==> config.mk <==
export PLATFORM = asap7
export DESIGN_NAME = wb_arbiter
export DESIGN_NICKNAME = d
export VERILOG_FILES = /design/src/rtl/wb_arbiter.sv
export SDC_FILE = /design/constraint.sdc
export NUM_CORES = 1
export LEC_CHECK = 0
export ABC_AREA = 1
export BUFFER_PORTS_ARGS = -buffer_cell BUFx2_ASAP7_75t_R
export CAP_MARGIN = 10
export CELL_PAD_IN_SITES_DETAIL_PLACEMENT = 0
export CELL_PAD_IN_SITES_GLOBAL_PLACEMENT = 1
export CORE_ASPECT_RATIO = 1.2
export CORE_UTILIZATION = 23
export CORNER = BC
export CTS_BUF_LIST = BUFx8_ASAP7_75t_R
export CTS_CLUSTER_DIAMETER = 30
export DETAILED_ROUTE_END_ITERATION = 10
export PLACE_DENSITY_LB_ADDON = 0.1
export SLEW_MARGIN = 10
export SYNTH_ARGS = -nofsm -noshare
export SYNTH_HDL_FRONTEND = slang
export SYNTH_SLANG_ARGS = --single-unit
==> constraint.sdc <==
# times in ps, capacitances in fF
create_clock -name clk -period 1320 [get_ports clk]
set_input_delay 198 -clock clk [delete_from_list [all_inputs] [get_ports clk]]
set_output_delay 198 -clock clk [all_outputs]
set_load 1 [all_outputs]
==> src/rtl/wb_arbiter.sv <==
// Write-back arbiter: five per-source FIFOs feeding the two register-file write ports,
// round-robin selected, with same-register suppression on port 1.
module wb_arbiter #(
    parameter int DATA_W = 32,
    parameter int ADDR_W = 5,
    parameter int DEPTH  = 2
) (
    input  logic                clk,
    input  logic                rst_n,
    input  logic [4:0]          src_valid,
    output logic [4:0]          src_ready,
    input  logic [5*ADDR_W-1:0] src_addr,
    input  logic [5*DATA_W-1:0] src_data,
    output logic                wr0_start,
    output logic [ADDR_W-1:0]   wr0_search,
    output logic [DATA_W-1:0]   wr0_data,
    output logic                wr1_start,
    output logic [ADDR_W-1:0]   wr1_search,
    output logic [DATA_W-1:0]   wr1_data,
    output logic                idle
);
    localparam int N     = 5;
    localparam int PTR_W = $clog2(DEPTH);
    localparam int CNT_W = $clog2(DEPTH + 1);

    logic [ADDR_W-1:0] mem_addr [N][DEPTH];
    logic [DATA_W-1:0] mem_data [N][DEPTH];
    logic [PTR_W-1:0]  rd_ptr   [N];
    logic [PTR_W-1:0]  wr_ptr   [N];
    logic [CNT_W-1:0]  count    [N];
    logic [2:0]        rr_ptr;

    logic [ADDR_W-1:0] head_addr [N];
    logic [DATA_W-1:0] head_data [N];
    logic [4:0]        push;
    logic [4:0]        pop;
    logic              g0_valid;
    logic              g1_valid;
    logic [2:0]        g0_src;
    logic [2:0]        g1_src;

    function automatic logic [2:0] wrap5(input logic [3:0] v);
        return (v >= 4'd5) ? 3'(v - 4'd5) : v[2:0];
    endfunction

    always_comb begin
        for (int i = 0; i < N; i++) begin
            head_addr[i] = mem_addr[i][rd_ptr[i]];
            head_data[i] = mem_data[i][rd_ptr[i]];
        end
    end

    // Port 0 scans from rr_ptr; port 1 continues after port 0 and is dropped
    // (not re-searched) when it would write the same register as port 0.
    always_comb begin
        logic [2:0] idx;
        idx      = '0;
        g0_valid = 1'b0;
        g0_src   = '0;
        g1_valid = 1'b0;
        g1_src   = '0;
        for (int k = 0; k < N; k++) begin
            idx = wrap5({1'b0, rr_ptr} + 4'(k));
            if (!g0_valid && count[idx] != '0) begin
                g0_valid = 1'b1;
                g0_src   = idx;
            end
        end
        for (int k = 1; k < N; k++) begin
            idx = wrap5({1'b0, g0_src} + 4'(k));
            if (g0_valid && !g1_valid && count[idx] != '0) begin
                g1_valid = 1'b1;
                g1_src   = idx;
            end
        end
        if (g1_valid && head_addr[g1_src] == head_addr[g0_src]) begin
            g1_valid = 1'b0;
        end
    end

    // Handshake: a beat transfers at a rising edge when src_valid[i] & src_ready[i];
    // ready depends only on the registered count, so a full FIFO refuses even while popped.
    always_comb begin
        idle = 1'b1;
        for (int i = 0; i < N; i++) begin
            src_ready[i] = rst_n && (count[i] < CNT_W'(DEPTH));
            pop[i]       = (g0_valid && g0_src == 3'(i)) || (g1_valid && g1_src == 3'(i));
            if (count[i] != '0) idle = 1'b0;
        end
        push = src_valid & src_ready;
    end

    always_ff @(posedge clk or negedge rst_n) begin
        if (!rst_n) begin
            for (int i = 0; i < N; i++) begin
                count[i]  <= '0;
                rd_ptr[i] <= '0;
                wr_ptr[i] <= '0;
            end
            rr_ptr <= '0;
        end else begin
            for (int i = 0; i < N; i++) begin
                if (push[i]) wr_ptr[i] <= wr_ptr[i] + PTR_W'(1);
                if (pop[i])  rd_ptr[i] <= rd_ptr[i] + PTR_W'(1);
                count[i] <= count[i] + CNT_W'(push[i]) - CNT_W'(pop[i]);
            end
            if (g1_valid) begin
                rr_ptr <= wrap5({1'b0, g1_src} + 4'd1);
            end else if (g0_valid) begin
                rr_ptr <= wrap5({1'b0, g0_src} + 4'd1);
            end
        end
    end

    always_ff @(posedge clk) begin
        for (int i = 0; i < N; i++) begin
            if (push[i]) begin
                mem_addr[i][wr_ptr[i]] <= src_addr[i*ADDR_W +: ADDR_W];
                mem_data[i][wr_ptr[i]] <= src_data[i*DATA_W +: DATA_W];
            end
        end
    end

    assign wr0_start  = g0_valid;
    assign wr0_search = g0_valid ? head_addr[g0_src] : '0;
    assign wr0_data   = g0_valid ? head_data[g0_src] : '0;
    assign wr1_start  = g1_valid;
    assign wr1_search = g1_valid ? head_addr[g1_src] : '0;
    assign wr1_data   = g1_valid ? head_data[g1_src] : '0;

endmodule
==> impl_metrics.json, run 1 <==
{
  "status": "completed",
  "synth-seq-cells": 393,
  "skew_ps": 6.13,
  "cp-end-kind": "output port",
  "syn-instance-count": 2609,
  "clk_pin_slew_ps": 12,
  "cp_slowest_cell": "DFFASRHQNx1",
  "yosysWarnings": 3,
  "nets": 2983,
  "synthTopCellsByArea": "DFFHQNx1, OA21x2, NAND2x1",
  "fillers": 6310,
  "layout_commonest_cell": "DFFHQNx1",
  "holdBufCountCts": 0,
  "cts.htree.levels": 2,
  "dp_hpwl_microns": 8910,
  "antenna_left": 0,
  "fin_crit_ps": 1098,
  "die_w_microns": 36.1,
  "clockRootBuffer": "BUFx8",
  "finalSetupTns_ps": 0,
  "numPortBuffers": 273,
  "totalWireLength_microns": 11800,
  "routed-via-count": 24500,
  "clkSinkCount": 393,
  "place_congestion": 0.596,
  "setup_viol": 0,
  "rsz0062_at_grt": "false",
  "ios": 274,
  "insertion_delay_ps": 72,
  "synth_cell_types": 41,
  "clockBufferDepth": 3,
  "drive_gt1_share_pct": 30.4,
  "seq_area_sq_um": 117,
  "critPathMaxFanout": 39,
  "fmax_mhz": 910,
  "cp-start-kind": "flop",
  "synth_top_area_share_pct": 33.7,
  "max_cap_violations": 0,
  "multi_input_area_sq_um": 177,
  "grt_pass1_vias": 21200,
  "hold_viol": 0,
  "synth_async_sr_flop_share_pct": 5.85,
  "gr-total-overflow": 0,
  "utilization_pct": 25.5,
  "drtIter0Drc": 494,
  "arrival_ps": 900,
  "grt_first_pass_wirelength_microns": 15900,
  "yosys.area.top_type": "DFFHQNx1",
  "die_y_microns": 42.9,
  "mappedNetlistArea_sq_um": 321,
  "tritoncts": "built",
  "drtPass1Iterations": 4,
  "setup_slack_ps": 222,
  "yosys_most_used_dff": "DFFHQNx1",
  "crit_path_frequent_cell": "NAND2x1",
  "ys_seq_area_share_pct": 36.4,
  "max_slew.worst_pin.slew_ps": 250,
  "critPathRequiredTime_ps": 1122,
  "dr_wl_m3_microns": 5230,
  "ctsResizeCount": 0,
  "vias_per_cell": 7.65,
  "cts_made_buffers": 51,
  "rows": 151,
  "slew_viol_final": 0,
  "wl_per_cell_microns": 3.67,
  "grt_use_total_pct": 8.85,
  "min_period_over_period_pct": 83.2,
  "slew_headroom_pct": 21.8,
  "drc": 0,
  "hold_ws_ps": 44.6,
  "syn-mean-instance-area_sq_um": 0.123,
  "start_util_pct": 23.1,
  "drt-m2-wl_microns": 5100,
  "min_path_type": "flop to flop",
  "mostFrequentLayoutCells": "DFFHQNx1, NAND2x1, AO21x1, OA21x2, INVx1",
  "design.core.area_sq_mm": 0.00139,
  "grt_max_degree": 67,
  "die_area_sq_mm": 0.00155,
  "place_ws_ps": 303,
  "wl_m4_microns": 1050,
  "path_class": "flop to output port",
  "diodes": 0,
  "cpPeakStageDelay_ps": 83,
  "syn2layout_area_growth_pct": 10.2,
  "postCtsSetupRepairBufs": 0
}
[cells by family after synthesis]
logic type	synth area share (%)
compound gates	30.3
xor+xnor	1.37
buf+inv	8.39
flops	36.4
other cells	0.0136
simple gates	23.5
[layout make-up]
type | count | share of cell area [%]
Inverter | 275 | 3.52
Clock buffer | 64 | 3.17
Tie cell | 23 | 0.285
Clock inverter | 30 | 0.446
Timing Repair Buffer | 295 | 6.24
Tap cell | 378 | 3.12
Sequential cell | 393 | 33.0
Multi-Input combinational cell | 1752 | 50.2
[critical path: cells and delay by family (launching register included)]
family	cells	cell delay, ps
and+or+nand+nor	17	439
AOI/OAI and AO/OA	9	176
DFF	1	83
buffers and inverters	4	82
xor gates and xnor gates	1	19
[per-stage QoR]
stage               std cells  cell area [sq um]
floorplan                2631                322
global placement         3114                340
detailed placement       3114                340
CTS                      3208                353
global route             3210                353
finish                   3210                353
[path summary, 6_finish.rpt]
path / start / endpoint / slack (ps) / cells past startpoint
max in group asynchronous: rst_n / rd_ptr[4] / 1138 / 2
min in group asynchronous: rst_n / wr_ptr[1] / 153 / 2
hold / removal: mem_addr[0][7] / mem_addr[0][7] / 45 / 2
hold reg to reg: mem_addr[0][7] / mem_addr[0][7] / 45 / 2
setup / recovery: rr_ptr[2] / wr1_data[19] / 222 / 31
setup reg to reg: rr_ptr[2] / rd_ptr[4] / 485 / 30
[routing by layer]
layer  part of all wire [%]  vias up  global-route usage, %
M3                       44     1343                   16.7
M2                       43    13900                   21.5
M5                      3.3        2                   2.19
M4                      8.9      202                   2.97
M1                        -     9110                      -
M6                        0        0                      0
M7                        0        -                      0
[sequential cells by signal, summed over array words and instances, names as in the netlist]
signal    flops
mem_data    320
rr_ptr        3
wr_ptr        5
rd_ptr        5
count        10
mem_addr     50
[Yosys cell counts (2+ instances only)]
master       number
NAND2x1         330
OAI21x1          53
XOR2x2           17
AOI22x1           5
XOR2x1            3
INVx3             3
AO22x2           30
NOR3x1            5
DFFHQNx1        370
XNOR2x1           2
OA21x2          297
INVx2             8
NOR2x2           17
DFFASRHQNx1      23
OA211x2          23
OR2x2            30
BUFx6f            9
AOI21x1          50
INVx5             2
XNOR2x2           5
AO21x1          311
AO221x1          70
INVx1           261
NAND3x2           3
AO22x1           71
BUFx2           175
AND2x2           35
NAND3x1          19
NAND2x2          12
OAI22x1           2
BUFx3             3
AND3x1          161
NOR2x1          196
Power of run 1 is left out: the tool's default activity adds up to more than one toggle a clock period on the data nets, which glitch-free logic cannot reach.
==> run 2: changes to the inputs <==
Clock period 1320 ps to 1118 ps, I/O delays scaled along.
==> run 2 against run 1 <==
Against the previous run:
- design area down 0.28%
- critical endpoint is now wr1_data[17]
- die area unchanged
- flip-flop and latch count unchanged
==> impl_metrics.json, run 2 (same netlist as run 1, synthesis figures left out) <==
{
  "status": "completed",
  "rrSetupSlack_ps": 307,
  "setup_viol": 0,
  "antenna_left": 0,
  "slew_headroom_pct": 23.8,
  "ios": 274,
  "slew_viol_final": 0,
  "die_y_microns": 42.9,
  "cp-start-kind": "flop",
  "totalWireLength_microns": 11800,
  "clkSinkCount": 393,
  "largest_register_ffs": 320,
  "grt_pass1_vias": 21000,
  "tritoncts": "built",
  "design.core.area_sq_mm": 0.00139,
  "wl_per_cell_microns": 3.68,
  "cts_made_buffers": 51,
  "utilization_pct": 25.4,
  "max_cap_violations": 0,
  "fin_crit_ps": 1054,
  "drtIter0Drc": 494,
  "holdBufCountCts": 0,
  "insertion_delay_ps": 71,
  "drive_gt1_share_pct": 30.2,
  "vias_per_cell": 7.66,
  "skew_ps": 5.92,
  "cts.htree.levels": 2,
  "diodes": 0,
  "grt_use_total_pct": 8.82,
  "clockBufferDepth": 3,
  "syn2layout_area_growth_pct": 9.92,
  "arrival_ps": 886,
  "min_period_over_period_pct": 94.3,
  "grt_max_degree": 65,
  "clk_pin_slew_ps": 12,
  "die_w_microns": 36.1,
  "path_class": "flop to output port",
  "critPathRequiredTime_ps": 950,
  "critPathMaxFanout": 40,
  "start_util_pct": 23.1,
  "reg2reg_to": "rd_ptr[4]",
  "routed-via-count": 24600,
  "critPathCapture": "wr1_data[17]",
  "rows": 151,
  "layout_commonest_cell": "DFFHQNx1",
  "min_path_type": "flop to flop",
  "place_congestion": 0.580,
  "cp-end-kind": "output port",
  "nets": 2986,
  "gr-total-overflow": 0,
  "cp_slowest_cell": "DFFASRHQNx1",
  "drtPass1Iterations": 5,
  "rsz0062_at_grt": "false",
  "die_area_sq_mm": 0.00155,
  "critPathLaunch": "rr_ptr[2]",
  "hold_viol": 0,
  "postCtsSetupRepairBufs": 0,
  "finalSetupTns_ps": 0,
  "numPortBuffers": 273,
  "drc": 0,
  "r2r_start": "rr_ptr[2]",
  "ctsResizeCount": 0,
  "max_slew.worst_pin.slew_ps": 244,
  "dp_hpwl_microns": 8830,
  "grt_first_pass_wirelength_microns": 15900,
  "fmax_mhz": 949,
  "reg2reg_depth": 30,
  "cpPeakStageDelay_ps": 81,
  "mostFrequentLayoutCells": "DFFHQNx1, NAND2x1, AO21x1, OA21x2, INVx1",
  "clockRootBuffer": "BUFx8"
}
run 2: cell types whose count changed in the layout (fill, tap and decap cells not counted):
cell / delta
BUFx8: -6
BUFx3: +2
INVx2: -2
INVx4: +2
BUFx10: +1
BUFx12: +1
BUFx12f: -1
INVx1: -1
INVx3: -1
INVx5: -1
INVx6: -1
run 2: routing by layer:
layer	part of all wire, %	up-vias	track usage [%]	wire length (microns)
M7	0	-	0	0
M6	0	0	0	0
M5	2.7	0	1.88	319
M4	8.8	170	3.07	1030
M3	44	1268	16.4	5210
M2	44	14000	21.9	5210
M1	-	9106	-	-
run 2: stage by stage:
stage | cells | setup slack [ps] | area (sq um) | hold slack (ps)
after floorplan | 2631 | 385 | 322 | 41.2
after global placement | 3117 | 157 | 341 | 43.9
after detailed placement | 3117 | 146 | 341 | 44.0
after CTS | 3201 | 60.9 | 352 | 44.4
after global routing | 3203 | 24.6 | 352 | 45.3
final | 3203 | 64.0 | 352 | 44.6
run 2: critical path, delay by kind of cell, from the launching register on:
family                    cells  cell delay, ps
DFF                           1              81
buffers and inverters         6             107
and+or+nand+nor              17             411
AOI/OAI and AO/OA             8             163
xor gates and xnor gates      1              19
run 2: worst min-delay path by stage:
stage	startpoint	end	slack, ps	cells past startpoint
floorplan	count[3]	count[3]	41	1
global placement	mem_addr[0][45]	mem_addr[0][45]	44	2
detailed placement	mem_addr[0][45]	mem_addr[0][45]	44	2
CTS	mem_addr[0][45]	mem_addr[0][45]	44	2
global route	mem_data[0][61]	mem_data[0][61]	45	2
finish	mem_addr[0][27]	mem_addr[0][27]	45	2
run 2: layout make-up:
| type | instances | area (sq um) |
|---|---|---|
| fill | 6335 | 1030 |
| multi-input combinational | 1752 | 177 |
| sequential | 393 | 117 |
| timing repair buffer | 298 | 22.4 |
| inverter | 275 | 12.5 |
| tap | 378 | 11.0 |
| clock buffer | 58 | 10.1 |
| clock inverter | 26 | 1.30 |
| tie | 23 | 1.01 |
Power of run 2 is left out for the same reason.
==> run 3: changes to the inputs <==
Settings changed: CELL_PAD_IN_SITES_DETAIL_PLACEMENT 0 to not set, CELL_PAD_IN_SITES_GLOBAL_PLACEMENT 1 to not set, CTS_CLUSTER_SIZE set to 12, PLACE_DENSITY_LB_ADDON 0.1 to not set.
==> run 3 against run 2 <==
Against the previous run:
- die area unchanged
- worst setup slack worse by 11 ps
- cell count shrank 1.3%
- maximum frequency shrank 1.0%
- wire length decreased by 11%
- core utilization decreased by 0.35 points
- critical path type unchanged
- critical endpoint unchanged
- largest cell class unchanged
==> impl_metrics.json, run 3 (same netlist as run 1, synthesis figures left out) <==
{
  "fin_crit_ps": 1065,
  "finalSetupTns_ps": 0,
  "dr_wl_m3_microns": 3900,
  "reg2reg_to": "rd_ptr[4]",
  "place_congestion": 0.599,
  "vias_per_cell": 7.73,
  "path_class": "flop to output port",
  "clockBufferDepth": 3,
  "max_slew.worst_pin.slew_ps": 268,
  "reg2reg_depth": 31,
  "layout_commonest_cell": "DFFHQNx1",
  "worstHoldPathCells": 2,
  "cp_slowest_cell": "DFFASRHQNx1",
  "grt_first_pass_wirelength_microns": 14300,
  "drt-m2-wl_microns": 4170,
  "routed-via-count": 24400,
  "dp_hpwl_microns": 7950,
  "numPortBuffers": 273,
  "critPathMaxFanout": 40,
  "clkSinkCount": 393,
  "r2r_start": "rr_ptr[2]",
  "cpPeakStageDelay_ps": 83,
  "fillers": 6163,
  "setup_viol": 0,
  "drc": 0,
  "fmax_mhz": 939,
  "drtIter0Drc": 616,
  "hold_start": "mem_addr[0][45]",
  "die_y_microns": 42.9,
  "status": "completed",
  "wl_per_cell_microns": 3.30,
  "diodes": 0,
  "cts.htree.levels": 2,
  "hold_path_end": "mem_addr[0][45]",
  "holdBufCountCts": 0,
  "drive_gt1_share_pct": 29.6,
  "largest_register_ffs": 320,
  "rsz0062_at_grt": "false",
  "ios": 274,
  "utilization_pct": 25.1,
  "instances_no_fill": 3162,
  "max_cap_violations": 0,
  "skew_ps": 5.51,
  "hold_viol": 0,
  "ctsResizeCount": 0,
  "tritoncts": "built",
  "insertion_delay_ps": 69,
  "arrival_ps": 897,
  "cp-end-kind": "output port",
  "rows": 151,
  "grt_pass1_vias": 20700,
  "die_w_microns": 36.1,
  "min_period_over_period_pct": 95.2,
  "cp-start-kind": "flop",
  "drtPass1Iterations": 7,
  "grt_use_total_pct": 7.80,
  "gr-total-overflow": 0,
  "cts_made_buffers": 38,
  "syn2layout_area_growth_pct": 8.41,
  "dp_cells": 3111,
  "totalWireLength_microns": 10400,
  "critPathRequiredTime_ps": 950,
  "antenna_left": 0,
  "crit_path_frequent_cell": "NAND2x1",
  "slew_headroom_pct": 16.2,
  "clockRootBuffer": "BUFx8",
  "wl_m4_microns": 1810,
  "postCtsSetupRepairBufs": 0,
  "min_path_type": "flop to flop",
  "slew_viol_final": 0,
  "clk_pin_slew_ps": 14,
  "rrSetupSlack_ps": 303,
  "die_area_sq_mm": 0.00155,
  "hold_ws_ps": 44.5,
  "grt_max_degree": 75,
  "nets": 2965,
  "start_util_pct": 23.1,
  "design.core.area_sq_mm": 0.00139,
  "mostFrequentLayoutCells": "DFFHQNx1, NAND2x1, AO21x1, OA21x2, BUFx2"
}
[run 3: cell types whose count changed in the layout (fill, tap and decap cells not counted)]
| cell | before | now |
|---|---|---|
| INVx6 | 0 | 1 |
| INVx3 | 5 | 4 |
| BUFx8 | 58 | 38 |
| BUFx3 | 22 | 17 |
| INVx4 | 2 | 0 |
| BUFx10 | 1 | 0 |
| CKINVDCx6p67 | 0 | 1 |
| BUFx12 | 1 | 0 |
| BUFx6f | 1 | 0 |
| INVx1 | 282 | 270 |
[run 3: worst max path at each step]
stage | from | to | cells after the start
2_1_floorplan | rr_ptr[2] | wr1_data[0] | 36
3_3_place_gp | rr_ptr[2] | wr1_data[18] | 32
3_5_place_dp | rr_ptr[2] | wr1_data[18] | 32
4_1_cts | rr_ptr[2] | wr1_data[18] | 32
5_1_grt | rr_ptr[2] | wr1_data[17] | 33
6_report | rr_ptr[2] | wr1_data[17] | 33
[run 3: per-layer routing]
metal	vias to the layer above	track usage (%)	part of all wire, %
M3	1664	12.0	37
M6	0	0	0.19
M1	9046	-	-
M7	-	0	0
M5	17	2.66	5.0
M2	13500	19.4	40
M4	188	5.05	17
[run 3: worst max-delay path, delay by kind of cell (launching register included)]
| kind | cells | cell delay [ps] |
|---|---|---|
| simple gates | 17 | 393 |
| buf+inv | 6 | 104 |
| xor+xnor | 1 | 20 |
| flops | 1 | 83 |
| compound gates | 9 | 185 |
[run 3: cell type report]
class | instances | area (sq um) | area share (%)
tie cells | 23 | 1.01 | 0.289
multi-input cells | 1752 | 177 | 51.1
inverters | 275 | 12.5 | 3.58
repair buffers | 290 | 21.4 | 6.15
well taps | 378 | 11.0 | 3.17
clock inverters | 13 | 0.991 | 0.285
clock buffers | 38 | 6.65 | 1.91
flip-flops and latches | 393 | 117 | 33.6
[run 3: through the flow]
| step | cell area [sq um] | setup slack [ps] |
|---|---|---|
| CTS | 348 | 72.9 |
| floorplan | 322 | 385 |
| finish | 348 | 53.3 |
| detailed placement | 340 | 153 |
| global placement | 340 | 165 |
| global route | 348 | 22.7 |
Power of run 3 is left out for the same reason.
